===== config.mk =====
export PLATFORM = ihp-sg13g2
export DESIGN_NAME = aibnd_red_clkmux_ctl_flat
export DESIGN_NICKNAME = d
export VERILOG_FILES = /design/src/rtl/aibnd_red_clkmux_pkg.sv /design/src/rtl/aibnd_red_clkmux_ctl_if.sv /design/src/rtl/aibnd_red_dwell_cnt.sv /design/src/rtl/aibnd_red_clkmux_ctl.sv /design/src/flat_wrapper.sv
export SDC_FILE = /design/constraint.sdc
export NUM_CORES = 1
export LEC_CHECK = 0
export BUFFER_PORTS_ARGS = -buffer_cell sg13g2_buf_4
export CORE_AREA = 22 22 85 88
export CTS_BUF_LIST = sg13g2_buf_8
export DETAILED_ROUTE_END_ITERATION = 12
export DIE_AREA = 0 0 107 110
export PLACE_DENSITY = 0.7
export SETUP_SLACK_MARGIN = 0.2
export SYNTH_ARGS = -nofsm -noshare
export SYNTH_HDL_FRONTEND = slang
export SYNTH_HIERARCHICAL = 1
export SYNTH_SLANG_ARGS = --single-unit

===== constraint.sdc =====
create_clock -name clk -period 1.6 [get_ports clk]
set_input_delay 0.48 -clock clk [delete_from_list [all_inputs] [get_ports clk]]
set_output_delay 0.48 -clock clk [all_outputs]
set_load 0.005 [all_outputs]

===== src/rtl/aibnd_red_clkmux_pkg.sv =====
// aibnd_red_clkmux_pkg -- shared types, select codes and helpers for the redundancy clock-mux controller.
// Rev 1.0
`default_nettype none

package aibnd_red_clkmux_pkg;

    typedef enum logic [2:0] {
        ST_INIT   = 3'd0,
        ST_IDLE   = 3'd1,
        ST_GATE   = 3'd2,
        ST_SWITCH = 3'd3,
        ST_SETTLE = 3'd4
    } state_e;

    localparam logic [1:0] SEL_NONE = 2'd0;
    localparam logic [1:0] SEL_CLK1 = 2'd1;
    localparam logic [1:0] SEL_CLK2 = 2'd2;
    localparam logic [1:0] SEL_CLK3 = 2'd3;

    // Returns {s3,s2,s1}; an illegal code falls back to clk1 so the mux never sees 3'b000.
    function automatic logic [2:0] sel2onehot(input logic [1:0] sel);
        logic [2:0] oh;
        case (sel)
            SEL_CLK2: oh = 3'b010;
            SEL_CLK3: oh = 3'b100;
            default:  oh = 3'b001;
        endcase
        return oh;
    endfunction

endpackage

`default_nettype wire


===== src/rtl/aibnd_red_clkmux_ctl_if.sv =====
// aibnd_red_clkmux_ctl_if -- request/status bundle between a requester and the clock-mux sequencer.
// Rev 1.0
`default_nettype none

interface aibnd_red_clkmux_ctl_if;
    import aibnd_red_clkmux_pkg::*;

    logic       req_vld;
    logic [1:0] sel_req;
    logic       req_rdy;
    logic       done;
    logic       s1;
    logic       s2;
    logic       s3;
    logic       clk_en;
    logic [1:0] cur_sel;
    logic       busy;
    logic       err_illegal;
    logic       err_clr;

    modport master (
        output req_vld, sel_req, err_clr,
        input  req_rdy, done, s1, s2, s3, clk_en, cur_sel, busy, err_illegal
    );

    modport slave (
        input  req_vld, sel_req, err_clr,
        output req_rdy, done, s1, s2, s3, clk_en, cur_sel, busy, err_illegal
    );

endinterface

`default_nettype wire


===== src/rtl/aibnd_red_dwell_cnt.sv =====
// aibnd_red_dwell_cnt -- loadable down-counter that saturates at zero and flags it.
// Rev 1.0
`default_nettype none

module aibnd_red_dwell_cnt #(
    parameter int               WIDTH   = 4,
    parameter logic [WIDTH-1:0] RST_VAL = '0
) (
    input  logic             clk,
    input  logic             reset,
    input  logic             load_i,
    input  logic [WIDTH-1:0] load_val_i,
    input  logic             dec_i,
    output logic             zero_o
);

    logic [WIDTH-1:0] cnt_q;

    always_ff @(posedge clk or posedge reset) begin
        if (reset) begin
            cnt_q <= RST_VAL;
        end else if (load_i) begin
            cnt_q <= load_val_i;
        end else if (dec_i && (cnt_q != '0)) begin
            cnt_q <= cnt_q - WIDTH'(1);
        end
    end

    assign zero_o = (cnt_q == '0);

endmodule

`default_nettype wire


===== src/rtl/aibnd_red_clkmux_ctl.sv =====
// aibnd_red_clkmux_ctl -- gate / switch / settle sequencer for the 3:1 redundancy clock mux selects.
// Rev 1.0
`default_nettype none

module aibnd_red_clkmux_ctl
    import aibnd_red_clkmux_pkg::*;
#(
    parameter int         GATE_CYC   = 4,
    parameter int         SETTLE_CYC = 8,
    parameter logic [1:0] DEF_SEL    = 2'd1
) (
    input  logic                          clk,
    input  logic                          reset,
    aibnd_red_clkmux_ctl_if.slave         ctl_if
);

    localparam int MAX_CYC = (GATE_CYC > SETTLE_CYC) ? GATE_CYC : SETTLE_CYC;
    localparam int CW      = $clog2(MAX_CYC + 1);

    localparam logic [CW-1:0] GATE_LD   = CW'(GATE_CYC - 1);
    localparam logic [CW-1:0] SETTLE_LD = CW'(SETTLE_CYC - 1);
    localparam logic [2:0]    OH_RST    = sel2onehot(DEF_SEL);

    localparam logic [2:0] S_INIT   = 3'(ST_INIT);
    localparam logic [2:0] S_IDLE   = 3'(ST_IDLE);
    localparam logic [2:0] S_GATE   = 3'(ST_GATE);
    localparam logic [2:0] S_SWITCH = 3'(ST_SWITCH);
    localparam logic [2:0] S_SETTLE = 3'(ST_SETTLE);

    logic [2:0] state_q,  state_d;
    logic [1:0] sel_q,    sel_d;
    logic [2:0] onehot_q, onehot_d;
    logic [1:0] tgt_q,    tgt_d;
    logic       clk_en_q, clk_en_d;
    logic       rdy_q,    rdy_d;
    logic       busy_q,   busy_d;
    logic       done_q,   done_d;
    logic       err_q,    err_d;

    logic          cnt_load;
    logic [CW-1:0] cnt_val;
    logic          cnt_dec;
    logic          cnt_zero;
    logic          accept;

    aibnd_red_dwell_cnt #(
        .WIDTH   (CW),
        .RST_VAL (SETTLE_LD)
    ) u_dwell (
        .clk        (clk),
        .reset      (reset),
        .load_i     (cnt_load),
        .load_val_i (cnt_val),
        .dec_i      (cnt_dec),
        .zero_o     (cnt_zero)
    );

    assign accept = ctl_if.req_vld && rdy_q;

    always_comb begin
        state_d  = state_q;
        sel_d    = sel_q;
        onehot_d = onehot_q;
        tgt_d    = tgt_q;
        clk_en_d = clk_en_q;
        rdy_d    = rdy_q;
        busy_d   = busy_q;
        done_d   = 1'b0;
        err_d    = ctl_if.err_clr ? 1'b0 : err_q;
        cnt_load = 1'b0;
        cnt_val  = '0;
        cnt_dec  = 1'b0;

        case (state_q)
            S_INIT: begin
                if (cnt_zero) begin
                    state_d  = S_IDLE;
                    clk_en_d = 1'b1;
                    rdy_d    = 1'b1;
                    busy_d   = 1'b0;
                end else begin
                    cnt_dec = 1'b1;
                end
            end
            S_IDLE: begin
                if (accept) begin
                    if (ctl_if.sel_req == SEL_NONE) begin
                        // An illegal accept overrides a simultaneous clear.
                        err_d  = 1'b1;
                        done_d = 1'b1;
                    end else if (ctl_if.sel_req == sel_q) begin
                        done_d = 1'b1;
                    end else begin
                        tgt_d    = ctl_if.sel_req;
                        state_d  = S_GATE;
                        clk_en_d = 1'b0;
                        rdy_d    = 1'b0;
                        busy_d   = 1'b1;
                        cnt_load = 1'b1;
                        cnt_val  = GATE_LD;
                    end
                end
            end
            S_GATE: begin
                if (cnt_zero) begin
                    state_d  = S_SWITCH;
                    sel_d    = tgt_q;
                    onehot_d = sel2onehot(tgt_q);
                end else begin
                    cnt_dec = 1'b1;
                end
            end
            S_SWITCH: begin
                state_d  = S_SETTLE;
                cnt_load = 1'b1;
                cnt_val  = SETTLE_LD;
            end
            S_SETTLE: begin
                if (cnt_zero) begin
                    state_d  = S_IDLE;
                    clk_en_d = 1'b1;
                    rdy_d    = 1'b1;
                    busy_d   = 1'b0;
                    done_d   = 1'b1;
                end else begin
                    cnt_dec = 1'b1;
                end
            end
            default: begin
                // Unreachable encodings re-run the post-reset settle with the clock gated.
                state_d  = S_INIT;
                clk_en_d = 1'b0;
                rdy_d    = 1'b0;
                busy_d   = 1'b1;
                cnt_load = 1'b1;
                cnt_val  = SETTLE_LD;
            end
        endcase
    end

    always_ff @(posedge clk or posedge reset) begin
        if (reset) begin
            state_q  <= S_INIT;
            sel_q    <= DEF_SEL;
            onehot_q <= OH_RST;
            tgt_q    <= DEF_SEL;
            clk_en_q <= 1'b0;
            rdy_q    <= 1'b0;
            busy_q   <= 1'b1;
            done_q   <= 1'b0;
            err_q    <= 1'b0;
        end else begin
            state_q  <= state_d;
            sel_q    <= sel_d;
            onehot_q <= onehot_d;
            tgt_q    <= tgt_d;
            clk_en_q <= clk_en_d;
            rdy_q    <= rdy_d;
            busy_q   <= busy_d;
            done_q   <= done_d;
            err_q    <= err_d;
        end
    end

    assign ctl_if.s1          = onehot_q[0];
    assign ctl_if.s2          = onehot_q[1];
    assign ctl_if.s3          = onehot_q[2];
    assign ctl_if.cur_sel     = sel_q;
    assign ctl_if.clk_en      = clk_en_q;
    assign ctl_if.req_rdy     = rdy_q;
    assign ctl_if.busy        = busy_q;
    assign ctl_if.done        = done_q;
    assign ctl_if.err_illegal = err_q;

endmodule

`default_nettype wire


===== src/flat_wrapper.sv =====
// flat-port wrapper written by rule: the top's interface ports become plain ports
module aibnd_red_clkmux_ctl_flat import aibnd_red_clkmux_pkg::*;
#(
    parameter int         GATE_CYC   = 4,
    parameter int         SETTLE_CYC = 8,
    parameter logic [1:0] DEF_SEL    = 2'd1
)
  (clk, reset, ctl_if_req_vld, ctl_if_sel_req, ctl_if_err_clr, ctl_if_req_rdy, ctl_if_done, ctl_if_s1, ctl_if_s2, ctl_if_s3, ctl_if_clk_en, ctl_if_cur_sel, ctl_if_busy, ctl_if_err_illegal);
  aibnd_red_clkmux_ctl_if ctl_if_i ();
  input  logic clk;
  input  logic reset;
  input wire logic [$bits(ctl_if_i.req_vld)-1:0] ctl_if_req_vld;
  input wire logic [$bits(ctl_if_i.sel_req)-1:0] ctl_if_sel_req;
  input wire logic [$bits(ctl_if_i.err_clr)-1:0] ctl_if_err_clr;
  output wire logic [$bits(ctl_if_i.req_rdy)-1:0] ctl_if_req_rdy;
  output wire logic [$bits(ctl_if_i.done)-1:0] ctl_if_done;
  output wire logic [$bits(ctl_if_i.s1)-1:0] ctl_if_s1;
  output wire logic [$bits(ctl_if_i.s2)-1:0] ctl_if_s2;
  output wire logic [$bits(ctl_if_i.s3)-1:0] ctl_if_s3;
  output wire logic [$bits(ctl_if_i.clk_en)-1:0] ctl_if_clk_en;
  output wire logic [$bits(ctl_if_i.cur_sel)-1:0] ctl_if_cur_sel;
  output wire logic [$bits(ctl_if_i.busy)-1:0] ctl_if_busy;
  output wire logic [$bits(ctl_if_i.err_illegal)-1:0] ctl_if_err_illegal;
  assign ctl_if_i.req_vld = ctl_if_req_vld;
  assign ctl_if_i.sel_req = ctl_if_sel_req;
  assign ctl_if_i.err_clr = ctl_if_err_clr;
  assign ctl_if_req_rdy = ctl_if_i.req_rdy;
  assign ctl_if_done = ctl_if_i.done;
  assign ctl_if_s1 = ctl_if_i.s1;
  assign ctl_if_s2 = ctl_if_i.s2;
  assign ctl_if_s3 = ctl_if_i.s3;
  assign ctl_if_clk_en = ctl_if_i.clk_en;
  assign ctl_if_cur_sel = ctl_if_i.cur_sel;
  assign ctl_if_busy = ctl_if_i.busy;
  assign ctl_if_err_illegal = ctl_if_i.err_illegal;
  aibnd_red_clkmux_ctl #(.GATE_CYC(GATE_CYC), .SETTLE_CYC(SETTLE_CYC), .DEF_SEL(DEF_SEL)) u_core (.clk(clk), .reset(reset), .ctl_if(ctl_if_i));
endmodule

# Yosys cells after proc, flatten, opt, wreduce, memory -nomap -nowiden
# Index checks and enable logic that the tools add are counted.
# classes
reduce_logical	14
addsub	1
bitwise	3
eq_ne	12
muxes	38
# ops
op	count
$mux 1	21
$mux 4	4
$mux 3	5
$pmux 3 s4	1
$reduce_and 5->1	2
$pmux 4 s2	1
$eq 3x2->1 const B	2
$ne 2x1->1 const B	3
$pmux 1 s3	2
$pmux 3 s2	1
$eq 2x2->1 const B	2
$logic_not 4->1	1
$ne 2x2->1 const B	2
$pmux 1 s2	2
$reduce_and 4->1	1
$reduce_bool 4->1	1
$reduce_or 2->1	2
$sub 4x1->4 const B	1
$eq 3x1->1 const B	1
$eq 3x3->1 const B	1
$logic_not 3->1	1
$not 1->1	3
$reduce_or 3->1	1
$eq 2x2->1	1
5 further kinds	6
# totals
regBits	18
inputBits	6
out_inout_bits	10

# Logic depth before layout (Yosys ltp)
# Gate-level depths: netlist of run 1.
# logic_depth
word_depth	6
ltp_mapped	7
depth_no_buf	7

# Modules after synthesis
# The synthesis of run 1 kept the hierarchy.
# by_module_without_submodules
mod	area_each_um2	seq_area_each_um2	cells_per_inst	n_inst
aibnd_red_clkmux_ctl	1475.1	685.8	95	1
aibnd_red_dwell_cnt	401.0	196.0	28	1

# Least setup slack after synthesis of run 1
# OpenSTA, ideal clock, no wires.
# synth_path
path_kind	input to register
start	input port ctl_if_sel_req[0]
end	register u_core.u_dwell.cnt_q[2]
n_path_buf	0
stages	6
slack_ns	0.269
arrival_time_ns	1.191
required_time_ns	1.460
setup_time_ns	0.140
path_cell_list	o21ai_1 -> nand2_1 -> a21o_1 -> a21oi_1 -> nor2_1 -> a221oi_1
# synth_between
elab_chain_len	6
# synth_lines
item	line_no	text
start: declaration	flat_wrapper.sv:13	input wire logic [$bits(ctl_if_i.sel_req)-1:0] ctl_if_sel_req;
$eq 2x2->1	aibnd_red_clkmux_ctl.sv:91	end else if (ctl_if.sel_req == sel_q) begin
$mux 1	aibnd_red_clkmux_ctl.sv:91	
$mux 1 *	aibnd_red_clkmux_ctl.sv:87	if (ctl_if.sel_req == SEL_NONE) begin
$mux 1 *	aibnd_red_clkmux_ctl.sv:86	if (accept) begin
$pmux 1 s2 *	aibnd_red_clkmux_ctl.sv:74	case (state_q)
named net u_core.cnt_load	aibnd_red_clkmux_ctl.sv:40	logic cnt_load;
$mux 4 or $reduce_bool 2->1 (tied branches)	-	
end signal: assignment	aibnd_red_dwell_cnt.sv:23	cnt_q <= load_val_i;
end signal: assignment	aibnd_red_dwell_cnt.sv:25	cnt_q <= cnt_q - WIDTH'(1);
end: declaration	aibnd_red_dwell_cnt.sv:17	logic [WIDTH-1:0] cnt_q;
# The timed path passes the listed nets; every way through them passes the cells marked *.
# A chain may end at the register's enable or synchronous reset.

# Worst setup path after layout of run 1
# Ends and elaborated chain as after synthesis.

==> results of run 1 <==
[layout by cell type, fill, tap and decap left out, drive strengths merged]
cell type | Yosys | final
a21o | 6 | 6
nor2b | 4 | 4
nor2 | 10 | 10
nand3 | 5 | 5
nand2b | 3 | 3
nor3 | 7 | 7
a221oi | 2 | 2
nor4 | 2 | 2
or2 | 4 | 4
buf | 4 | 26
a21oi | 10 | 10
o21ai | 17 | 17
and2 | 3 | 3
dfrbpq | 18 | 18
nand2 | 11 | 11
mux2 | 1 | 1
nand3b | 1 | 1
tielo | 1 | 1
inv | 14 | 16
[power groups by stage]
stage	registers (mW)	clock network, mW	logic [mW]
finish	0.988	0.353	0.653
global route	1.01	0.380	0.743
CTS	0.990	0.363	0.646
detailed placement	0.995	0	0.641
global placement	0.985	0	0.626
floorplan	0.949	0	0.484
[timing repair]
action | in CTS | in global routing
setup buffers | 0 | 1
setup endpoints to repair | 0 | 3
resized for setup | 0 | 2
[cells in the mapped netlist]
cell | number | area share, %
a21o_1 | 6 | 4.1
a21oi_1 | 10 | 4.8
a221oi_1 | 2 | 1.5
and2_1 | 3 | 1.5
buf_1 | 2 | 0.77
buf_16 | 1 | 2.4
buf_8 | 1 | 1.3
dfrbpq_1 | 18 | 47
inv_1 | 13 | 3.8
inv_8 | 1 | 0.97
mux2_1 | 1 | 0.97
nand2_1 | 11 | 4.3
nand2b_1 | 2 | 0.97
nand2b_2 | 1 | 0.77
nand3_1 | 5 | 2.4
nand3b_1 | 1 | 0.68
nor2_1 | 10 | 3.9
nor2b_1 | 4 | 1.9
nor3_1 | 6 | 2.9
nor3_2 | 1 | 0.87
nor4_1 | 1 | 0.58
nor4_2 | 1 | 1.2
o21ai_1 | 17 | 8.2
or2_1 | 4 | 1.9
tielo | 1 | 0.39
[kinds of logic (layout without fill, tap and decap cells)]
logic type	Yosys count	in the layout	synth area share (%)
DFF	18	18	47.00
buffers and inverters	18	42	9.188
and+or+nand+nor	50	50	23.79
AOI/OAI and AO/OA	35	35	18.67
muxes	1	1	0.9671
other	1	1	0.3868
[sequential cells by signal, summed over array words and instances, names as in the netlist]
signal                     flops
u_core/ctl_if.done             1
u_core/tgt_q                   2
u_core/ctl_if.err_illegal      1
u_core/ctl_if.busy             1
u_core/state_q                 3
u_core/ctl_if.req_rdy          1
u_core/onehot_q                3
u_core/u_dwell/cnt_q           4
u_core/ctl_if.cur_sel          2
[stage by stage]
| stage | total power [mW] | area (um2) | worst slack, ps | util (%) | cells |
|---|---|---|---|---|---|
| after floorplan | 1.433 | 1876 | 268.8 | - | 123 |
| after global placement | 1.612 | 2048 | 139.3 | 50.70 | 139 |
| after detailed placement | 1.636 | 2048 | 103.0 | 50.70 | 139 |
| after CTS | 1.999 | 2177 | 242.3 | 53.88 | 146 |
| after global routing | 2.129 | 2192 | 205.8 | 54.24 | 147 |
| final | 1.994 | 2192 | 305.1 | 54.24 | 147 |
[cell type report]
type / instances / area, um2 / share of cell area, %
Timing Repair Buffer: 21 / 264.9 / 12.09
Clock inverter: 2 / 10.89 / 0.4967
Inverter: 14 / 88.91 / 4.056
Multi-Input combinational cell: 86 / 820.1 / 37.42
Sequential cell: 18 / 881.8 / 40.23
Tie cell: 1 / 7.258 / 0.3311
Clock buffer: 5 / 117.9 / 5.381
[worst max-delay path: cells and delay by family]
family	cells	cell delay, ps
buffers and inverters	2	210
and+or+nand+nor	2	180
AOI/OAI and AO/OA	4	420
[layer usage]
metal,share of wire [%],wire (um),vias up
Metal5,0.031,1,-
Metal1,-,-,475
Metal3,39,1254,29
Metal4,3.0,97,2
Metal2,58,1854,364
[final timing paths]
kind | slack [ps] | start | end | depth (start not counted)
worst max-delay path | 310 | ctl_if_sel_req[0] | u_core/u_dwell/cnt_q[2] | 8
min in group asynchronous | 630 | reset | u_core/u_dwell/cnt_q[2] | 2
worst max register to register | 340 | u_core/u_dwell/cnt_q[0] | u_core/onehot_q[2] | 5
worst min register to register | 300 | u_core/onehot_q[1] | u_core/onehot_q[1] | 2
worst min-delay path | 300 | u_core/onehot_q[1] | u_core/onehot_q[1] | 2
max in group asynchronous | 680 | reset | u_core/ctl_if.cur_sel[1] | 3
==> reports/metrics.cfg, run 1 <==
[timing]
finClkSkew_ps = 2.169
drv_fanout = 0
hold_ws_ps = 296.3
period_share_pct = 80.93
hold_viol = 0
setup_viol = 0
worst_pin_slew_ps = 390.2
fmax_mhz = 772.3
slew_viol_final = 0
rsz0062_at_grt = no
post-route-min-period_ps = 1295
slew_headroom_pct = 84.44
tns_ps = 0

[placement]
dp_hpwl_um = 2562
gp_congestion = 0.4642
portBuffers = 15

[finish]
area_delta_synth_final_pct = 16.83
diodes = 0
final_nets = 153
drive_gt1_share_pct = 18.37
n_fill_cell = 217

[power_and_ir_drop]
p_per_area_mw_per_mm2 = 909.9
intPower_mw = 1.429
pwr-share-seq_pct = 49.5
pwr-share-clk_pct = 17.7
leakage_nw = 130.0
combPwrFrac_pct = 32.8
ir_drop_mv = 6.594
p_sw_share_pct = 28.35
p_sw_uw = 565.4

[synth]
ys_ff_latch = 18
syn_area_per_cell_um2 = 15.25
netlist_area_mm2 = 0.001876
yosysSeqAreaShare_pct = 47.00
yosys_warnings = 5
syn_nets = 129
syn_inst = 123
synth_cell_types = 25

[floorplanning]
core_mm2 = 0.004041
boundaryPins = 16
die-area_mm2 = 0.01177
die_h_um = 110
start_util_pct = 46.43
die_w_um = 107
tapCellCount = 0
rows = 17

[grt]
antenna_found_initial = 0
track_usage_pct = 4.259
grt_overflow = 0
busiest_layer = Metal2
use_metal4_pct = 0
grt_pass1_vias = 882
use_metal2_pct = 11.56
grt_max_degree = 9
use_metal3_pct = 6.083
grt_pass1_wl_um = 5364

[drt]
drtIter0Drc = 78
drc = 0
first_pass_iters = 4
num_vias = 870
antenna_left = 0
post_drt_wl_per_cell_um = 21.82
wirelength_um = 3208
viasPerCell = 5.918

[worst_setup_path]
required_ps = 1600
max_stage_delay_ps = 140
critPathMaxFanout = 8
crit_slowest_cell = a21o_1
critPathKind = in -> reg
worstPathCellList = buf_4 > o21ai_1 > nand2_1 > a21o_1 > a21oi_2 > buf_2 > nor3_1 > a221oi_1
worst-endpoint-arrival_ps = 1290
startpoint_type = primary input
end_kind = register

[clocking]
cts.clk_slew.worst_paths_ps = 30
htreeDepth = 2
holdBufCountCts = 0
root_buffer = buf_8
clockBufferDepth = 2
clock-sinks = 18
cts_tree = built
clk_latency_ps = 140
cts_buffers = 5

[worst_hold_path]
worst_hold_path_type = reg -> reg

[job]
cap_violations = 0

[outcome]
status = completed

No activity file was read; power rests on OpenSTA's default activity.
==> inputs of run 2 (changes only) <==
==> constraint.sdc (replaced) <==
create_clock -name clk -period 1.2 [get_ports clk]
set_input_delay 0.36 -clock clk [delete_from_list [all_inputs] [get_ports clk]]
set_output_delay 0.36 -clock clk [all_outputs]
set_load 0.005 [all_outputs]
==> reports/metrics.cfg, run 2 (synthesis results as in run 1) <==
[outcome]
status = completed  ; unchanged

[finish]
final_nets = 182  ; was 153
utilization_pct = 62.24  ; was 54.24%
mostFrequentLayoutCell = buf_1  ; was dfrbpq_1
drive_gt1_share_pct = 25.42  ; was 18.37%
largest_reg_flops = 4  ; unchanged
area_delta_synth_final_pct = 34.04  ; was 16.83%
largest-register = u_core/u_dwell/cnt_q  ; unchanged
layout_common_cells = 29 x buf_1, 17 x o21ai_1, 15 x inv_1  ; was 18 x dfrbpq_1, 17 x o21ai_1, 15 x inv_1, 15 x buf_4, 11 x nand2_1
largestRegisters = u_core/u_dwell/cnt_q (4), u_core/onehot_q (3), u_core/state_q (3)  ; unchanged
diodes = 0  ; unchanged

[placement]
gp_congestion = 0.4644  ; was 0.4642
dp_hpwl_um = 2609  ; was 2562 um
portBuffers = 15  ; unchanged

[clocking]
clock-sinks = 18  ; unchanged
root_buffer = buf_8  ; unchanged
cts_tree = built  ; unchanged
clk_latency_ps = 140  ; about the same
cts_buffers = 5  ; unchanged
clockBufferDepth = 2  ; unchanged
cts.clk_slew.worst_paths_ps = 20  ; was 30 ps
holdBufCountCts = 0  ; unchanged
htreeDepth = 2  ; unchanged

[floorplanning]
die_h_um = 110  ; unchanged
core_mm2 = 0.004041  ; unchanged
start_util_pct = 46.43  ; unchanged
tapCellCount = 0  ; unchanged
boundaryPins = 16  ; unchanged
die-area_mm2 = 0.01177  ; unchanged
rows = 17  ; unchanged
die_w_um = 107  ; unchanged

[worst_setup_path]
critPathKind = in -> reg  ; unchanged
max_stage_delay_ps = 140  ; about the same
critPathMaxFanout = 7  ; was 8
critPathMostFrequentCell = o21ai_1
worst-endpoint-arrival_ps = 1110  ; was 1290 ps
required_ps = 1220  ; was 1600 ps
path_buf_inv = 3  ; was 2
worstPathCellList = buf_16 > o21ai_1 > nand2_1 > a21o_1 > a21oi_2 > buf_1 > inv_1 > o21ai_1 > o21ai_1  ; was buf_4 > o21ai_1 > nand2_1 > a21o_1 > a21oi_2 > buf_2 > nor3_1 > a221oi_1
crit_slowest_cell = a21o_1  ; unchanged
startpoint_type = primary input  ; unchanged
end_kind = register  ; unchanged
crit_family = compound AO/OA/AOI/OAI gates  ; unchanged

[worst_hold_path]
worst_hold_path_type = reg -> reg  ; unchanged

[power_and_ir_drop]
finalPower_mw = 2.875  ; was 1.994 mW
intPower_mw = 2.041  ; was 1.429 mW
combPwrFrac_pct = 37.2  ; was 32.8%
p_sw_share_pct = 28.99  ; was 28.35%
p_per_area_mw_per_mm2 = 1143  ; was 909.9 mW/mm2
leakage_nw = 113.0  ; was 130.0 nW
pwr-share-clk_pct = 16.7  ; was 17.7%
p_sw_uw = 833.4  ; was 565.4 uW
ir_drop_mv = 9.894  ; was 6.594 mV
pwr-share-seq_pct = 46.0  ; was 49.5%

[drt]
num_vias = 1001  ; was 870
viasPerCell = 5.655  ; was 5.918
antenna_left = 0  ; unchanged
drtIter0Drc = 42  ; was 78
first_pass_iters = 4  ; unchanged
wirelength_um = 3521  ; was 3208 um
drc = 0  ; unchanged
post_drt_wl_per_cell_um = 19.89  ; was 21.82 um

[timing]
rsz0062_at_grt = yes  ; was no
drv_fanout = 0  ; unchanged
finClkSkew_ps = 4.119  ; was 2.169 ps
setup_viol = 0  ; unchanged
post-route-min-period_ps = 1088
hold_ws_ps = 300.9  ; was 296.3 ps
slew_headroom_pct = 91.07  ; was 84.44%
worst_pin_slew_ps = 224.0  ; was 390.2 ps
slew_viol_final = 0  ; unchanged
hold_viol = 0  ; unchanged
period_share_pct = 90.67
fmax_mhz = 919.1

[grt]
track_usage_pct = 4.520  ; was 4.259%
grt_max_degree = 9  ; unchanged
use_metal3_pct = 6.783  ; was 6.083%
grt_pass1_vias = 982  ; was 882
grt_overflow = 0  ; unchanged
grt_pass1_wl_um = 5716  ; was 5364 um
antenna_found_initial = 0  ; unchanged
use_metal4_pct = 0  ; unchanged
use_metal2_pct = 11.85  ; was 11.56%
busiest_layer = Metal2  ; unchanged

[job]
cap_violations = 0  ; unchanged

-- run 2: power by group through the flow --
stage                     clock [mW]  sequential [mW]  combinational [mW]
after detailed placement           0             1.32               0.923
after floorplan                    0             1.27               0.659
final                          0.480             1.32                1.07
after global placement             0             1.31               0.902
after global routing           0.511             1.35                1.20
after CTS                      0.489             1.31               0.999
-- run 2: final timing paths --
| path | start | end | slack [ps] | cells after the start |
|---|---|---|---|---|
| max | ctl_if_sel_req[0] | u_core/u_dwell/cnt_q[0] | 110 | 9 |
| min | u_core/onehot_q[0] | u_core/onehot_q[0] | 300 | 2 |
| max reg2reg | u_core/u_dwell/cnt_q[0] | u_core/u_dwell/cnt_q[3] | 130 | 7 |
| min reg2reg | u_core/onehot_q[0] | u_core/onehot_q[0] | 300 | 2 |
| max in group asynchronous | reset | u_core/state_q[2] | 470 | 3 |
| min in group asynchronous | reset | u_core/u_dwell/cnt_q[3] | 500 | 2 |
-- run 2: cell type report --
class                      instances  area (um2)
clock buffer                       5       117.9
clock inverter                     3       16.33
fill                             212        1526
inverter                          14       90.72
multi-input combinational         86       847.3
sequential                        18       892.7
tie                                1       7.258
timing repair buffer              50       542.5
-- run 2: repair_timing --
item,4_1_cts,5_1_grt
endpoints found under the setup margin,9,17
setup buffers,12,9
resized for setup,8,10
pin swaps,7,11
hold endpoints to repair,0,0
-- run 2: metrics by stage --
step           cell area, um2  TNS (ps)  setup WS (ps)  cells
6_report                 2515         0          112.0    177
5_1_grt                  2515         0          52.61    177
3_3_place_gp             2145         0          15.63    148
2_1_floorplan            1889         0          94.28    123
3_5_place_dp             2145    -31.17         -15.67    148
4_1_cts                  2420         0          144.8    168
-- run 2: worst register-to-register path: stages (launching register included) --
cell,delay (ps)
dfrbpq_2,180
nor2b_2,90
and2_2,100
or2_1,120
a21oi_2,70
nand3_1,170
o21ai_1,150
o21ai_1,80
-- run 2: routing by layer --
metal / share of wire (%) / up-vias / wire length [um]
Metal1: - / 534 / -
Metal4: 1.7 / 0 / 60
Metal5: 0 / - / 0
Metal3: 43 / 18 / 1513
Metal2: 55 / 449 / 1947
